## config.mk

```make
export PLATFORM = ihp-sg13g2
export DESIGN_NAME = decode_scoreboard
export DESIGN_NICKNAME = d
export VERILOG_FILES = /design/src/rtl/decode_scoreboard_pkg.sv /design/src/rtl/decode_scoreboard_lookup.sv /design/src/rtl/decode_scoreboard.sv
export SDC_FILE = /design/constraint.sdc
export NUM_CORES = 1
export LEC_CHECK = 0
export BUFFER_PORTS_ARGS = -buffer_cell sg13g2_buf_2
export CAP_MARGIN = 5
export CORE_UTILIZATION = 56
export CTS_CLUSTER_DIAMETER = 120
export DETAILED_ROUTE_END_ITERATION = 7
export PLACE_DENSITY = 0.75
export SLEW_MARGIN = 20
export SYNTH_ARGS = -nofsm -noshare
export SYNTH_HDL_FRONTEND = slang
export SYNTH_HIERARCHICAL = 1
export SYNTH_SLANG_ARGS = --single-unit
```

## constraint.sdc

```tcl
create_clock -name clk -period 5.7 [get_ports clk]
set_input_delay 0.855 -clock clk [delete_from_list [all_inputs] [get_ports clk]]
set_output_delay 0.855 -clock clk [all_outputs]
set_load 0.02 [all_outputs]
```

## src/rtl/decode_scoreboard_pkg.sv

```systemverilog
// Shared types and sizing for the decode-stage register scoreboard.
// Completion ports arrive packed; helpers split them per port.
package decode_scoreboard_pkg;

  localparam int NUM_REGS     = 32;
  localparam int REG_W        = 5;
  localparam int ROB_IDX_W    = 4;
  localparam int NUM_WB       = 2;
  localparam int MAX_INFLIGHT = 8;
  localparam int CNT_W        = $clog2(NUM_REGS + 1);

  typedef struct packed {
    logic                 busy;
    logic [ROB_IDX_W-1:0] tag;
  } sb_entry_t;

  typedef logic [NUM_WB-1:0][REG_W-1:0]     wb_rd_t;
  typedef logic [NUM_WB-1:0][ROB_IDX_W-1:0] wb_tag_t;

  function automatic wb_rd_t unpack_rd(
    input logic [NUM_WB*REG_W-1:0] v
  );
    wb_rd_t r;
    for (int w = 0; w < NUM_WB; w++)
      r[w] = v[w*REG_W +: REG_W];
    return r;
  endfunction

  function automatic wb_tag_t unpack_tag(
    input logic [NUM_WB*ROB_IDX_W-1:0] v
  );
    wb_tag_t t;
    for (int w = 0; w < NUM_WB; w++)
      t[w] = v[w*ROB_IDX_W +: ROB_IDX_W];
    return t;
  endfunction

endpackage

```

## src/rtl/decode_scoreboard_lookup.sv

```systemverilog
// Combinational source-operand read port with same-cycle
// completion bypass.
module scoreboard_lookup
  import decode_scoreboard_pkg::*;
(
  input  logic [REG_W-1:0]            rs,
  input  logic                        used,
  input  logic                        busy,
  input  logic [ROB_IDX_W-1:0]        tag,
  input  logic [NUM_WB-1:0]           wb_valid,
  input  logic [NUM_WB*REG_W-1:0]     wb_rd,
  input  logic [NUM_WB*ROB_IDX_W-1:0] wb_rob_idx,
  output logic                        pending,
  output logic [ROB_IDX_W-1:0]        pending_tag
);

  wb_rd_t  rd_u;
  wb_tag_t tag_u;
  logic    bypass;

  assign rd_u  = unpack_rd(wb_rd);
  assign tag_u = unpack_tag(wb_rob_idx);

  // A matching completion this cycle is forwarded, so no wait.
  always_comb begin
    bypass = 1'b0;
    for (int w = 0; w < NUM_WB; w++)
      if (wb_valid[w] && rd_u[w] == rs && tag_u[w] == tag)
        bypass = 1'b1;
  end

  assign pending = used && (rs != '0) && busy && !bypass;
  assign pending_tag = pending ? tag : '0;

endmodule

```

## src/rtl/decode_scoreboard.sv

```systemverilog
// Decode-stage scoreboard: tracks in-flight long-latency
// producers per register and stalls decode on RAW hazards.
module decode_scoreboard
  import decode_scoreboard_pkg::*;
(
  input  logic                        clk,
  input  logic                        reset,
  input  logic                        in_issue_valid,
  input  logic                        in_issue_long_lat,
  input  logic [REG_W-1:0]            in_issue_rd,
  input  logic [ROB_IDX_W-1:0]        in_issue_rob_idx,
  input  logic [REG_W-1:0]            in_rs1,
  input  logic [REG_W-1:0]            in_rs2,
  input  logic                        in_rs1_used,
  input  logic                        in_rs2_used,
  input  logic [NUM_WB-1:0]           in_wb_valid,
  input  logic [NUM_WB*REG_W-1:0]     in_wb_rd,
  input  logic [NUM_WB*ROB_IDX_W-1:0] in_wb_rob_idx,
  input  logic                        in_flush,
  output logic                        out_stall,
  output logic                        out_pc_write_disable,
  output logic                        out_IFID_write_disable,
  output logic                        out_control_src,
  output logic                        out_rs1_pending,
  output logic                        out_rs2_pending,
  output logic [ROB_IDX_W-1:0]        out_rs1_tag,
  output logic [ROB_IDX_W-1:0]        out_rs2_tag,
  output logic [CNT_W-1:0]            out_busy_count
);

  sb_entry_t        ent_q [NUM_REGS];
  sb_entry_t        ent_d [NUM_REGS];
  logic [CNT_W-1:0] cnt_q;
  logic [CNT_W-1:0] cnt_d;
  wb_rd_t           rd_u;
  wb_tag_t          tag_u;
  logic             full_block;
  logic             issue_fire;

  assign rd_u  = unpack_rd(in_wb_rd);
  assign tag_u = unpack_tag(in_wb_rob_idx);

  scoreboard_lookup u_rs1 (
    .rs          (in_rs1),
    .used        (in_rs1_used),
    .busy        (ent_q[in_rs1].busy),
    .tag         (ent_q[in_rs1].tag),
    .wb_valid    (in_wb_valid),
    .wb_rd       (in_wb_rd),
    .wb_rob_idx  (in_wb_rob_idx),
    .pending     (out_rs1_pending),
    .pending_tag (out_rs1_tag)
  );

  scoreboard_lookup u_rs2 (
    .rs          (in_rs2),
    .used        (in_rs2_used),
    .busy        (ent_q[in_rs2].busy),
    .tag         (ent_q[in_rs2].tag),
    .wb_valid    (in_wb_valid),
    .wb_rd       (in_wb_rd),
    .wb_rob_idx  (in_wb_rob_idx),
    .pending     (out_rs2_pending),
    .pending_tag (out_rs2_tag)
  );

  // Re-targeting an already busy rd needs no new slot.
  assign full_block = in_issue_long_lat
                   && (in_issue_rd != '0)
                   && (cnt_q == CNT_W'(MAX_INFLIGHT))
                   && !ent_q[in_issue_rd].busy;

  assign out_stall = in_issue_valid && !in_flush
                  && (out_rs1_pending || out_rs2_pending
                      || full_block);

  assign out_pc_write_disable   = out_stall;
  assign out_IFID_write_disable = out_stall;
  assign out_control_src        = !out_stall;
  assign out_busy_count         = cnt_q;

  assign issue_fire = in_issue_valid && in_issue_long_lat
                   && (in_issue_rd != '0)
                   && !out_stall && !in_flush;

  // Priority: flush > issue > completion.
  always_comb begin
    ent_d = ent_q;
    for (int r = 0; r < NUM_REGS; r++)
      for (int w = 0; w < NUM_WB; w++)
        if (in_wb_valid[w] && rd_u[w] == REG_W'(r)
            && ent_q[r].busy && tag_u[w] == ent_q[r].tag)
          ent_d[r].busy = 1'b0;
    if (issue_fire) begin
      ent_d[in_issue_rd].busy = 1'b1;
      ent_d[in_issue_rd].tag  = in_issue_rob_idx;
    end
    if (in_flush)
      for (int r = 0; r < NUM_REGS; r++)
        ent_d[r].busy = 1'b0;
    ent_d[0] = '0;
    cnt_d = '0;
    for (int r = 0; r < NUM_REGS; r++)
      cnt_d = cnt_d + CNT_W'(ent_d[r].busy);
  end

  always_ff @(posedge clk or negedge reset) begin
    if (!reset) begin
      for (int r = 0; r < NUM_REGS; r++)
        ent_q[r] <= '0;
      cnt_q <= '0;
    end else begin
      ent_q <= ent_d;
      cnt_q <= cnt_d;
    end
  end

endmodule

```

== Word level (Yosys, flattened, before mapping) ==
Index checks and enable logic that the tools add are counted.

* Flip-flop bits (word level): 161
* Output and inout port bits: 20
* Word-level logic and storage cells: 568

* Add/subtract/negate cells: 30
* $lt $le $gt $ge: 4
* Equality and inequality tests: 133
* Multiplexer cells: 115
* Bitwise operators: 3
* Reduce and logical (&&, ||, !) cells: 220

{| class="wikitable"
|+ Operator list
! operator !! count
|-
| $bwmux 160 || 2
|-
| $eq 4x4->1 || 66
|-
| $logic_and 1x1->1 || 210
|-
| $eq 5x5->1 const B || 32
|-
| $mux 155 || 1
|-
| $add 6x1->6 || 25
|-
| $mux 1 || 97
|-
| $eq 5x4->1 const B || 16
|-
| $bmux 5 s5 || 3
|-
| $demux 5 s5 || 2
|-
| $eq 5x3->1 const B || 8
|-
| $mux 5 || 7
|-
| $eq 5x2->1 const B || 4
|-
| $eq 5x5->1 || 4
|-
| $ge 6x6->1 const B || 3
|-
| $not 5->6 || 3
|-
| $reduce_bool 5->1 || 3
|-
| $mux 4 || 3
|-
| $eq 5x1->1 const B || 2
|-
| $add 5x1->6 || 1
|-
| $eq 6x4->1 const B || 1
|-
| $lt 6x1->1 const B || 1
|-
| $add 4x1->5 || 1
|-
| $logic_not 1->1 || 5
|-
| 4 further kinds || 5
|}

== Depth between registers and ports, before layout ==
Gate-level depths: netlist of the first run.

* Depth in word-level cells: 48
* Mapped depth: 38

== Hierarchy ==
Netlist of the first run, hierarchy kept.

{| class="wikitable"
|+ By module, submodules not included
! module !! times used !! cells an instance !! area an instance (sq um)
|-
| decode_scoreboard || 1 || 1736 || 27327.7
|-
| scoreboard_lookup || 2 || 36 || 455.4
|}

== Least setup slack after synthesis of the first run ==
No wires, ideal clock.

* Kind: input -> register
* Start point: input port in_rs1[2]
* End point: register cnt_q[4] (netlist: out_busy_count[4])
* Library setup time: 0.121 ns
* Arrival time: 5.383 ns
* Required time: 5.579 ns
* Setup slack: 0.195 ns
* Stages: 34
* Path buffers: 7
* Path through: buf_1 -> buf_1 -> buf_1 -> buf_1 -> mux4_1 -> mux2_1 -> a21oi_1 -> o21ai_1 -> xor2_1 -> nor4_1 -> and4_2 -> nor4_1 -> nor2_1 -> buf_2 -> nand2_1 -> nor2_1 -> nand3_1 -> a21o_1 -> a221oi_1 -> or3_1 -> buf_1 -> nand3_1 -> a21o_1 -> and2_1 -> buf_1 -> xnor2_1 -> xor2_1 -> xnor2_1 -> a21oi_2 -> a221oi_1 -> xor2_1 -> a221oi_1 -> a221oi_1 -> or3_1

* Word-level cells in the longest chain between the ends: 48

{| class="wikitable"
|+ RTL lines
! element !! RTL line !! RTL
|-
| from (decl) || decode_scoreboard.sv:12 || <nowiki>input logic [REG_W-1:0] in_rs1,</nowiki>
|-
| $not 5->6 (implied by the code) || decode_scoreboard.sv:46, decode_scoreboard.sv:47 ||
|-
| $bmux 5 s5 || decode_scoreboard.sv:46, decode_scoreboard.sv:47 ||
|-
| $mux 5 (implied by the code) (2 in a row) || decode_scoreboard.sv:47 || <nowiki>.tag (ent_q[in_rs1].tag),</nowiki>
|-
| $eq 4x4->1 || decode_scoreboard_lookup.sv:28 || <nowiki>if (wb_valid[w] && rd_u[w] == rs && tag_u[w] == tag)</nowiki>
|-
| $logic_and 1x1->1 || decode_scoreboard_lookup.sv:28 ||
|-
| $mux 1 (2 in a row) || decode_scoreboard_lookup.sv:28 ||
|-
| $logic_not 1->1 || decode_scoreboard_lookup.sv:32 || <nowiki>assign pending = used && (rs != '0) && busy && !bypass;</nowiki>
|-
| $logic_and 1x1->1 (*) || decode_scoreboard_lookup.sv:32 ||
|-
| named net out_rs1_pending || decode_scoreboard.sv:24 || <nowiki>output logic out_rs1_pending,</nowiki>
|-
| [8 not listed] || - ||
|-
| $add 1x1->2 || decode_scoreboard.sv:104 || <nowiki>cnt_d = cnt_d + CNT_W'(ent_d[r].busy);</nowiki>
|-
| $add 2x1->3 || decode_scoreboard.sv:104 ||
|-
| $add 3x1->4 || decode_scoreboard.sv:104 ||
|-
| $add 4x1->5 || decode_scoreboard.sv:104 ||
|-
| $add 5x1->6 || decode_scoreboard.sv:104 ||
|-
| $add 6x1->6 (24 in a row) || decode_scoreboard.sv:104 ||
|-
| $add 6x1->6 (*) || decode_scoreboard.sv:104 ||
|-
| named net cnt_d[4] || decode_scoreboard.sv:34 || <nowiki>logic [CNT_W-1:0] cnt_d;</nowiki>
|-
| to (signal assigned) || decode_scoreboard.sv:114 || <nowiki>cnt_q <= cnt_d;</nowiki>
|-
| to (decl) || decode_scoreboard.sv:33 || <nowiki>logic [CNT_W-1:0] cnt_q;</nowiki>
|}

The timed path passes the listed nets; every way through them passes the cells marked *. The select of a mux whose other input is x is not followed.
A chain may end at the register's enable or synchronous reset.

== Final worst setup path of the first run ==
* Start point: input port in_rs2[0]
* End point: register cnt_q[4] (netlist: out_busy_count[4])

* Word-level cells in the longest chain between the ends: 48

{| class="wikitable"
|+ RTL lines
! element !! RTL line !! RTL
|-
| from (decl) || decode_scoreboard.sv:13 || <nowiki>input logic [REG_W-1:0] in_rs2,</nowiki>
|-
| $not 5->6 (implied by the code) || decode_scoreboard.sv:58, decode_scoreboard.sv:59 ||
|-
| $bmux 5 s5 || decode_scoreboard.sv:58, decode_scoreboard.sv:59 ||
|-
| $mux 5 (implied by the code) (2 in a row) || decode_scoreboard.sv:59 || <nowiki>.tag (ent_q[in_rs2].tag),</nowiki>
|-
| $eq 4x4->1 || decode_scoreboard_lookup.sv:28 ||
|-
| $logic_and 1x1->1 || decode_scoreboard_lookup.sv:28 ||
|-
| $mux 1 (2 in a row) || decode_scoreboard_lookup.sv:28 ||
|-
| $logic_not 1->1 || decode_scoreboard_lookup.sv:32 ||
|-
| $logic_and 1x1->1 (*) || decode_scoreboard_lookup.sv:32 ||
|-
| [8 not listed] || - ||
|-
| $add 1x1->2 || decode_scoreboard.sv:104 ||
|-
| $add 2x1->3 || decode_scoreboard.sv:104 ||
|-
| $add 3x1->4 || decode_scoreboard.sv:104 ||
|-
| $add 4x1->5 || decode_scoreboard.sv:104 ||
|-
| $add 5x1->6 || decode_scoreboard.sv:104 ||
|-
| $add 6x1->6 (24 in a row) || decode_scoreboard.sv:104 ||
|-
| $add 6x1->6 (*) || decode_scoreboard.sv:104 ||
|-
| named net cnt_d[4] || decode_scoreboard.sv:34 ||
|}

Marks and branches as above.

==> results_dict.tcl, run 1 <==
set metrics [dict create \
    num_rows 59 \
    place_area_sq_mm 0.0273 \
    finalHoldViolCount 0 \
    relSlewSlack 0.743 \
    die_y_microns 260 \
    required_ns 5.96 \
    p_leak_nw 1490 \
    cts_hold_buffers 0 \
    drv_cap 0 \
    cts_buffers 49 \
    htree_levels 5 \
    violations "fanout limit" \
    worstSetupPathType "input port to register" \
    status "finished, violations left" \
    slowest_stage "mux4_1" \
    clockBufferDepth 3 \
    yosysTopAreaCell "dfrbpq_1" \
    setup_viol_count_final 0 \
    overflow 0 \
    cts_sinks 160 \
    portBuffers 64 \
    worstMarginPinSlew_ns 0.645 \
    tap_cells 0 \
    cp_max_fo 8 \
    cts_resized 0 \
    drc_errors 0 \
    power.total_mw 3.41 \
    start_util 0.565 \
    routed-wl-metal3_mm 33.4 \
    instances_no_fill 1786 \
    rsz0062_at_grt "no" \
    timing.fmax_mhz 181 \
    syn-num-nets 1854 \
    cts_setup_buffers 0 \
    syn_area_sq_mm 0.0282 \
    fin_nets 1834 \
    drive_gt1_frac 0.101 \
    drtPass1Iterations 5 \
    vdd_ir_drop_max_mv 1.67 \
    ioPinCount 66 \
    antenna_found_initial 0 \
    dominantRegCellSynth "dfrbpq_1" \
    synth_common_cells "234 x buf_1, 205 x xor2_1, 181 x mux2_1" \
    ys_top_cells_by_area "dfrbpq_1 28%, mux2_1 12%, xor2_1 11%" \
    drv_fanout 1 \
    grt_max_degree 17 \
    core-area_sq_mm 0.0500 \
    gp_congestion 0.610 \
    areaGrowthSynthToFinish_pct 2.10 \
    grt_pass1_wl_mm 104 \
    crit_buf_inv 4 \
    metal2_length_mm 30.1 \
    grt_util_all_layers 0.136 \
    insertedDiodeCount 0 \
    fp.dieArea_sq_mm 0.0674 \
    crit_path_end_kind "register" \
    wl_mm 71.9 \
    post-route-min-period_ns 5.51 \
    clock_latency_ns 0.38 \
    synth_top_area_frac 0.278 \
    cts_tree "built" \
    path_delay_family "simple AND/OR/NAND/NOR gates" \
    synth.avg_cell_area_sq_um 15.6 \
    drt-initial-drc-count 1309 \
    drv_slew 0 \
    dpl.hpwl_mm 56.7 \
    syn-instance-count 1808 \
    slowest_delay_ns 0.30 \
    power_density_mw_per_mm2 118 \
    synthDistinctLibCells 43 \
    hp-class "register to register" \
    vias 14232 \
    vias_per_cell 7.97 \
    min_period_over_period 0.967 \
    cts_root_buf "buf_8" \
    start_kind "input port" \
    die_w_microns 260 \
    ant_nets 0 \
    cts.clk_slew.worst_paths_ns 0.03 \
    fin_area_sq_mm 0.0288 \
    yosysMostFrequentCell "buf_1" \
    grt_pass1_vias 13420 \
    ys_ff_latch 160 \
    clock_skew_ns 0.0132 \
    critical_path_arrival_ns 5.77 \
    yosys_warnings 5 \
    fin_util 0.577 \
    dp.cells 1737 \
    wl_per_cell_microns 40.2 \
    routed-wl-metal4_mm 7.10 \
    ys_seq_area_frac 0.278 \
]
-- worst register-to-register path: cells and delay by family, from the launching register on --
| family | cells | stage delay (ns) |
|---|---|---|
| AOI/OAI and AO/OA | 12 | 1.85 |
| xor gates and xnor gates | 3 | 0.44 |
| DFF | 1 | 0.26 |
| and+or+nand+nor | 14 | 2.14 |
| buffers and inverters | 1 | 0.18 |
-- worst paths after layout --
| kind | from | to | slack (ns) | cells past startpoint |
|---|---|---|---|---|
| setup / recovery | in_rs2[0] | out_busy_count[4]$_DFF_PN0_ | 0.19 | 31 |
| hold / removal | ent_q[5]$_DFFE_PN0P_ | ent_q[5]$_DFFE_PN0P_ | 0.38 | 1 |
| setup reg to reg | ent_q[51]$_DFFE_PN0P_ | out_busy_count[4]$_DFF_PN0_ | 0.73 | 30 |
| hold reg to reg | ent_q[5]$_DFFE_PN0P_ | ent_q[5]$_DFFE_PN0P_ | 0.38 | 1 |
| max in group asynchronous | reset | ent_q[127]$_DFFE_PN0P_ | 3.85 | 5 |
| min in group asynchronous | reset | ent_q[53]$_DFFE_PN0P_ | 0.71 | 1 |
-- placed cells by master, fill, tap and decap left out, types with 4 or more instances in the layout --
cell	instances
a21oi_1	57
a22oi_1	22
xnor2_1	114
nor4_1	46
or4_1	4
nor3_1	56
nand2_1	78
or3_1	11
mux2_1	181
nand3_1	55
a21oi_2	6
a21o_1	19
and3_1	6
buf_1	155
buf_16	16
buf_8	34
inv_1	17
mux4_1	53
nand2_2	6
nor2_2	7
nor3_2	4
a221oi_1	35
o21ai_1	82
nand2b_1	41
nor2b_1	21
nor4_2	8
nor2_1	76
and4_2	5
xor2_1	205
and2_1	34
or2_1	9
nand4_1	60
and4_1	7
buf_2	82
dfrbpq_1	160
-- flip-flops by register name (all words and copies together), names as in the netlist --
name and flops:
ent_q 155, out_busy_count 5
-- cells by family (layout without fill, tap and decap cells) --
kind of cell    Yosys count  after routing  share of synthesized area
compound gates          223            223                     0.0838
other cells               1              1                   0.000257
buf+inv                 331            309                      0.105
flops                   160            160                      0.278
xor+xnor                319            319                      0.164
simple gates            540            540                      0.182
mux                     234            234                      0.188
-- where the power goes --
group	switching [mW]	total, mW	internal (mW)
clock network	0.406	1.24	0.833
registers	0.0834	1.69	1.61
logic	0.243	0.473	0.230
-- final cells by class --
type                       count  area, sq um
inverter                      20          114
sequential                   160         7840
clock buffer                  49         1500
timing repair buffer         240         1920
multi-input combinational   1316        17400
fill                        2617        21200
tie                            1         7.26
-- per-layer routing --
| layer | up-vias | part of all wire | track usage |
|---|---|---|---|
| Metal4 | 89 | 0.099 | 0.0134 |
| Metal5 | - | 0.019 | 0.00588 |
| Metal3 | 1075 | 0.46 | 0.226 |
| Metal1 | 6363 | - | - |
| Metal2 | 6705 | 0.42 | 0.305 |
-- through the flow --
step,setup slack [ns],hold WS (ns),TNS (ns)
2_1_floorplan,0.195,0.344,0
3_3_place_gp,0.0310,0.374,0
3_5_place_dp,-0.155,0.376,-0.284
4_1_cts,0.211,0.382,0
5_1_grt,0.0160,0.394,0
6_report,0.189,0.384,0
Note: power is estimated with default switching activity, not from simulation.
==> run 2: changes to the inputs <==
--- a/config.mk
+++ b/config.mk
@@ -10,6 +10,7 @@
 export CORE_UTILIZATION = 56
 export CTS_CLUSTER_DIAMETER = 120
 export DETAILED_ROUTE_END_ITERATION = 7
+export MAX_ROUTING_LAYER = Metal4
 export PLACE_DENSITY = 0.75
 export SLEW_MARGIN = 20
 export SYNTH_ARGS = -nofsm -noshare
==> run 2 against run 1 <==
The flow still finishes with violations (fanout limit); global-route usage is 5.2 points higher; critical path depth is 1 higher; clock skew is 0.0041 ns higher; clock power hardly changed; final area stayed put.
==> results_dict.tcl, run 2 (synthesis gave the netlist of run 1 again) <==
set metrics [dict create \
    status "finished, violations left" \
    violations "fanout limit" \
    clock_latency_ns 0.38 \
    htree_levels 5 \
    instances_no_fill 1786 \
    fillerInstances 2617 \
    dpl.hpwl_mm 56.7 \
    path_delay_family "simple AND/OR/NAND/NOR gates" \
    worstMarginPinSlew_ns 0.667 \
    areaGrowthSynthToFinish_pct 2.10 \
    clock_skew_ns 0.0173 \
    post-route-min-period_ns 5.49 \
    cts_setup_buffers 0 \
    layout_commonest_cell "xor2_1" \
    relSlewSlack 0.734 \
    crit_buf_inv 4 \
    antenna_found_initial 0 \
    timing.fmax_mhz 182 \
    setup_viol_count_final 0 \
    fin_nets 1834 \
    grt_pass1_wl_mm 105 \
    vdd_ir_drop_max_mv 1.69 \
    hp-class "register to register" \
    core-area_sq_mm 0.0500 \
    wl_mm 71.9 \
    drt-initial-drc-count 1366 \
    grt_util_all_layers 0.188 \
    whs_ns 0.384 \
    ioPinCount 66 \
    finalHoldViolCount 0 \
    drc_errors 0 \
    drv_cap 0 \
    grt_max_degree 17 \
    rsz0062_at_grt "no" \
    drv_fanout 1 \
    start_util 0.565 \
    tap_cells 0 \
    cts_root_buf "buf_8" \
    insertedDiodeCount 0 \
    required_ns 5.96 \
    dp.cells 1737 \
    start_kind "input port" \
    die_w_microns 260 \
    slowest_delay_ns 0.31 \
    critical_path_arrival_ns 5.75 \
    clockBufferDepth 3 \
    fp.dieArea_sq_mm 0.0674 \
    drive_gt1_frac 0.101 \
    min_period_over_period 0.963 \
    vias 14112 \
    ant_nets 0 \
    cts_tree "built" \
    layout.cells.most_common_list "205 x xor2_1, 181 x mux2_1, 160 x dfrbpq_1" \
    wl_per_cell_microns 40.2 \
    gp_congestion 0.772 \
    drtPass1Iterations 5 \
    die_y_microns 260 \
    largest_register "ent_q" \
    overflow 0 \
    vias_per_cell 7.90 \
    num_rows 59 \
    portBuffers 64 \
    power_density_mw_per_mm2 118 \
    cp_max_fo 8 \
    largest_reg_flops 155 \
    cts.clk_slew.worst_paths_ns 0.03 \
    crit_path_end_kind "register" \
    cts_sinks 160 \
    cts_buffers 49 \
    worstSetupPathType "input port to register" \
    grt_pass1_vias 13524 \
    slowest_stage "mux4_1" \
    drv_slew 0 \
    p_leak_nw 1490 \
]
## run 2: cell counts in the layout (fill, tap and decap cells not counted)
No cell type changed its count.
## run 2: power by group
group | internal [mW] | switching, mW | total [mW]
Combinational | 0.230 | 0.244 | 0.474
Clock | 0.833 | 0.406 | 1.24
Sequential | 1.61 | 0.0840 | 1.69
## run 2: path summary, 6_finish.rpt
check / end / slack (ns) / depth (start not counted) / start
setup / recovery: out_busy_count[4]$_DFF_PN0_ / 0.21 / 32 / in_rs2[0]
hold / removal: ent_q[15]$_DFFE_PN0P_ / 0.38 / 1 / ent_q[15]$_DFFE_PN0P_
setup reg to reg: out_busy_count[4]$_DFF_PN0_ / 0.75 / 31 / ent_q[51]$_DFFE_PN0P_
hold reg to reg: ent_q[15]$_DFFE_PN0P_ / 0.38 / 1 / ent_q[15]$_DFFE_PN0P_
max in group asynchronous: ent_q[127]$_DFFE_PN0P_ / 3.84 / 5 / reset
min in group asynchronous: ent_q[53]$_DFFE_PN0P_ / 0.72 / 1 / reset
## run 2: layout make-up
cell class	count	area, sq um	area share
Sequential cell	160	7840	0.272
Clock buffer	49	1500	0.0522
Inverter	20	114	0.00396
Multi-Input combinational cell	1316	17400	0.605
Tie cell	1	7.26	0.000252
Timing Repair Buffer	240	1920	0.0666
## run 2: what timing repair did
| action | CTS | global route |
|---|---|---|
| endpoints found under the setup margin | 0 | 3 |
| hold buffers | 0 | 0 |
| resized for setup | 0 | 13 |
## run 2: layer usage
metal | vias up | wire (microns) | GRT usage | part of all wire
Metal1 | 6362 | - | - | -
Metal2 | 6747 | 30200 | 0.310 | 0.42
Metal3 | 1003 | 34700 | 0.232 | 0.48
Metal4 | 0 | 6940 | 0.00829 | 0.097
Metal5 | - | 0 | - | 0
## run 2: per-stage QoR
step | total power [mW] | setup slack, ns | util | instance area (sq um) | setup TNS (ns)
global route | 3.49 | 0.0129 | 0.577 | 28800 | 0
global placement | 2.14 | 0.0310 | 0.546 | 27300 | 0
floorplan | 2.05 | 0.195 | - | 28200 | 0
detailed placement | 2.16 | -0.155 | 0.546 | 27300 | -0.284
CTS | 3.38 | 0.211 | 0.576 | 28800 | 0
finish | 3.41 | 0.209 | 0.577 | 28800 | 0
==> run 3: changes to the inputs <==
--- a/config.mk
+++ b/config.mk
@@ -7,11 +7,11 @@
 export LEC_CHECK = 0
 export BUFFER_PORTS_ARGS = -buffer_cell sg13g2_buf_2
 export CAP_MARGIN = 5
-export CORE_UTILIZATION = 56
+export CORE_UTILIZATION = 50
 export CTS_CLUSTER_DIAMETER = 120
 export DETAILED_ROUTE_END_ITERATION = 7
 export MAX_ROUTING_LAYER = Metal4
-export PLACE_DENSITY = 0.75
+export PLACE_DENSITY = 0.68
 export SLEW_MARGIN = 20
 export SYNTH_ARGS = -nofsm -noshare
 export SYNTH_HDL_FRONTEND = slang
==> run 3 against run 2 <==
The run still ends with fanout limit unresolved; clock power about the same; die area up 10%; register-to-register slack better by 0.08 ns; core utilization down 5.6 points; hold slack better by 0.0012 ns; non-clock buffer count up 9; global-route usage down 1.2 points; final cell count up 0.50%; critical path type unchanged; largest cell class unchanged; largest power group unchanged.
==> results_dict.tcl, run 3 (synthesis gave the netlist of run 1 again) <==
set metrics [dict create \
    largest_register "ent_q" \
    wl_per_cell_microns 40.6 \
    clockBufferDepth 3 \
    violations "fanout limit" \
    power.total_mw 3.39 \
    post-route-min-period_ns 5.35 \
    fin_nets 1843 \
    status "finished, violations left" \
    die_w_microns 273 \
    portBuffers 64 \
    crit_buf_inv 4 \
    grt_pass1_wl_mm 107 \
    rsz0062_at_grt "no" \
    core-area_sq_mm 0.0556 \
    areaGrowthSynthToFinish_pct 2.39 \
    start_kind "input port" \
    drv_slew 0 \
    worstSetupPathType "input port to register" \
    timing.fmax_mhz 187 \
    grt_util_all_layers 0.175 \
    required_ns 5.96 \
    drc_errors 0 \
    worstMarginPinSlew_ns 0.694 \
    num_rows 62 \
    drv_cap 0 \
    tap_cells 0 \
    ant_nets 0 \
    drive_gt1_frac 0.0942 \
    cp_max_fo 6 \
    drtPass1Iterations 5 \
    crit_top_cell "o21ai_1" \
    drt-initial-drc-count 1126 \
    htree_levels 5 \
    drv_fanout 1 \
    clock_latency_ns 0.39 \
    place_area_sq_mm 0.0274 \
    ff2ff_setup_slack_ns 0.83 \
    fin_area_sq_mm 0.0289 \
    wl_mm 72.9 \
    routed-wl-metal3_mm 35.1 \
    grt_pass1_vias 13655 \
    power_density_mw_per_mm2 117 \
    routed-wl-metal4_mm 6.35 \
    hp-class "register to register" \
    path_delay_family "simple AND/OR/NAND/NOR gates" \
    insertedDiodeCount 0 \
    slowest_stage "mux4_1" \
    ioPinCount 66 \
    vias 13783 \
    overflow 0 \
    fillerInstances 3110 \
    gp_congestion 0.757 \
    relSlewSlack 0.723 \
    critical_path_arrival_ns 5.62 \
    vdd_ir_drop_max_mv 1.54 \
    layout_commonest_cell "xor2_1" \
    p_leak_nw 1830 \
    cts_sinks 160 \
    vias_per_cell 7.68 \
    cts_hold_buffers 0 \
    min_period_over_period 0.939 \
    finalHoldViolCount 0 \
    crit_path_end_kind "register" \
    cts_root_buf "buf_8" \
    layout.cells.most_common_list "205 x xor2_1, 181 x mux2_1, 170 x buf_1" \
    fin_ws_ns 0.349 \
    slowest_delay_ns 0.33 \
    fp.dieArea_sq_mm 0.0743 \
    antenna_found_initial 0 \
    pre_cts_slack_ns -0.0956 \
    cts_buffers 49 \
    dpl.hpwl_mm 58.3 \
    fin_tns_setup_ns 0 \
    cts_tree "built" \
    setup_viol_count_final 0 \
    largest_reg_flops 155 \
    start_util 0.508 \
    die_y_microns 273 \
    grt_max_degree 17 \
    cts.clk_slew.worst_paths_ns 0.03 \
    clock_skew_ns 0.0175 \
    metal2_length_mm 31.4 \
]
[run 3: cell types whose count changed in the layout (fill, tap and decap cells not counted), sizes merged]
cell / before / now
buf: 289 / 298
[run 3: final cells by class]
type | instances | area (sq um) | area share
multi-input combinational | 1316 | 17400 | 0.603
timing repair buffer | 249 | 2020 | 0.0698
clock buffer | 49 | 1500 | 0.0520
tie | 1 | 7.26 | 0.000251
inverter | 20 | 112 | 0.00389
sequential | 160 | 7840 | 0.271
[run 3: report_power, final]
part           switching, mW  total, mW  internal [mW]
registers             0.0814       1.69           1.61
clock network          0.391       1.23          0.833
logic                  0.244      0.476          0.231
[run 3: worst register-to-register path: cells and delay by family (launching register included)]
| kind | cells | stage delay [ns] |
|---|---|---|
| and+or+nand+nor | 14 | 1.90 |
| xor gates and xnor gates | 3 | 0.44 |
| buffers and inverters | 2 | 0.22 |
| AOI/OAI and AO/OA | 11 | 1.75 |
| DFF | 1 | 0.25 |
| muxes | 1 | 0.19 |
[run 3: through the flow]
step | utilization | instances | hold slack [ns]
after floorplan | - | 1808 | 0.344
after global placement | 0.493 | 1745 | 0.369
after detailed placement | 0.493 | 1745 | 0.376
after CTS | 0.520 | 1794 | 0.383
after global routing | 0.520 | 1795 | 0.400
final | 0.520 | 1795 | 0.385
[run 3: metal layers]
| metal | part of all wire | vias to the layer above | GRT usage |
|---|---|---|---|
| Metal1 | - | 6369 | - |
| Metal2 | 0.43 | 6564 | 0.289 |
| Metal3 | 0.48 | 850 | 0.217 |
| Metal4 | 0.087 | 0 | 0.00986 |
| Metal5 | 0 | - | - |
[run 3: timing repair]
action | CTS | global route
setup buffers | 0 | 1
endpoints found under the setup margin | 0 | 2
resized for setup | 0 | 2
[run 3: path summary, 6_finish.rpt]
check / cells after the start / endpoint / start
worst max-delay path: 32 / out_busy_count[4]$_DFF_PN0_ / in_rs1[0]
worst min-delay path: 1 / ent_q[10]$_DFFE_PN0P_ / ent_q[10]$_DFFE_PN0P_
worst max register to register: 31 / out_busy_count[4]$_DFF_PN0_ / ent_q[56]$_DFFE_PN0P_
worst min register to register: 1 / ent_q[10]$_DFFE_PN0P_ / ent_q[10]$_DFFE_PN0P_
max in group asynchronous: 6 / ent_q[13]$_DFFE_PN0P_ / reset
min in group asynchronous: 1 / ent_q[139]$_DFF_PN0_ / reset
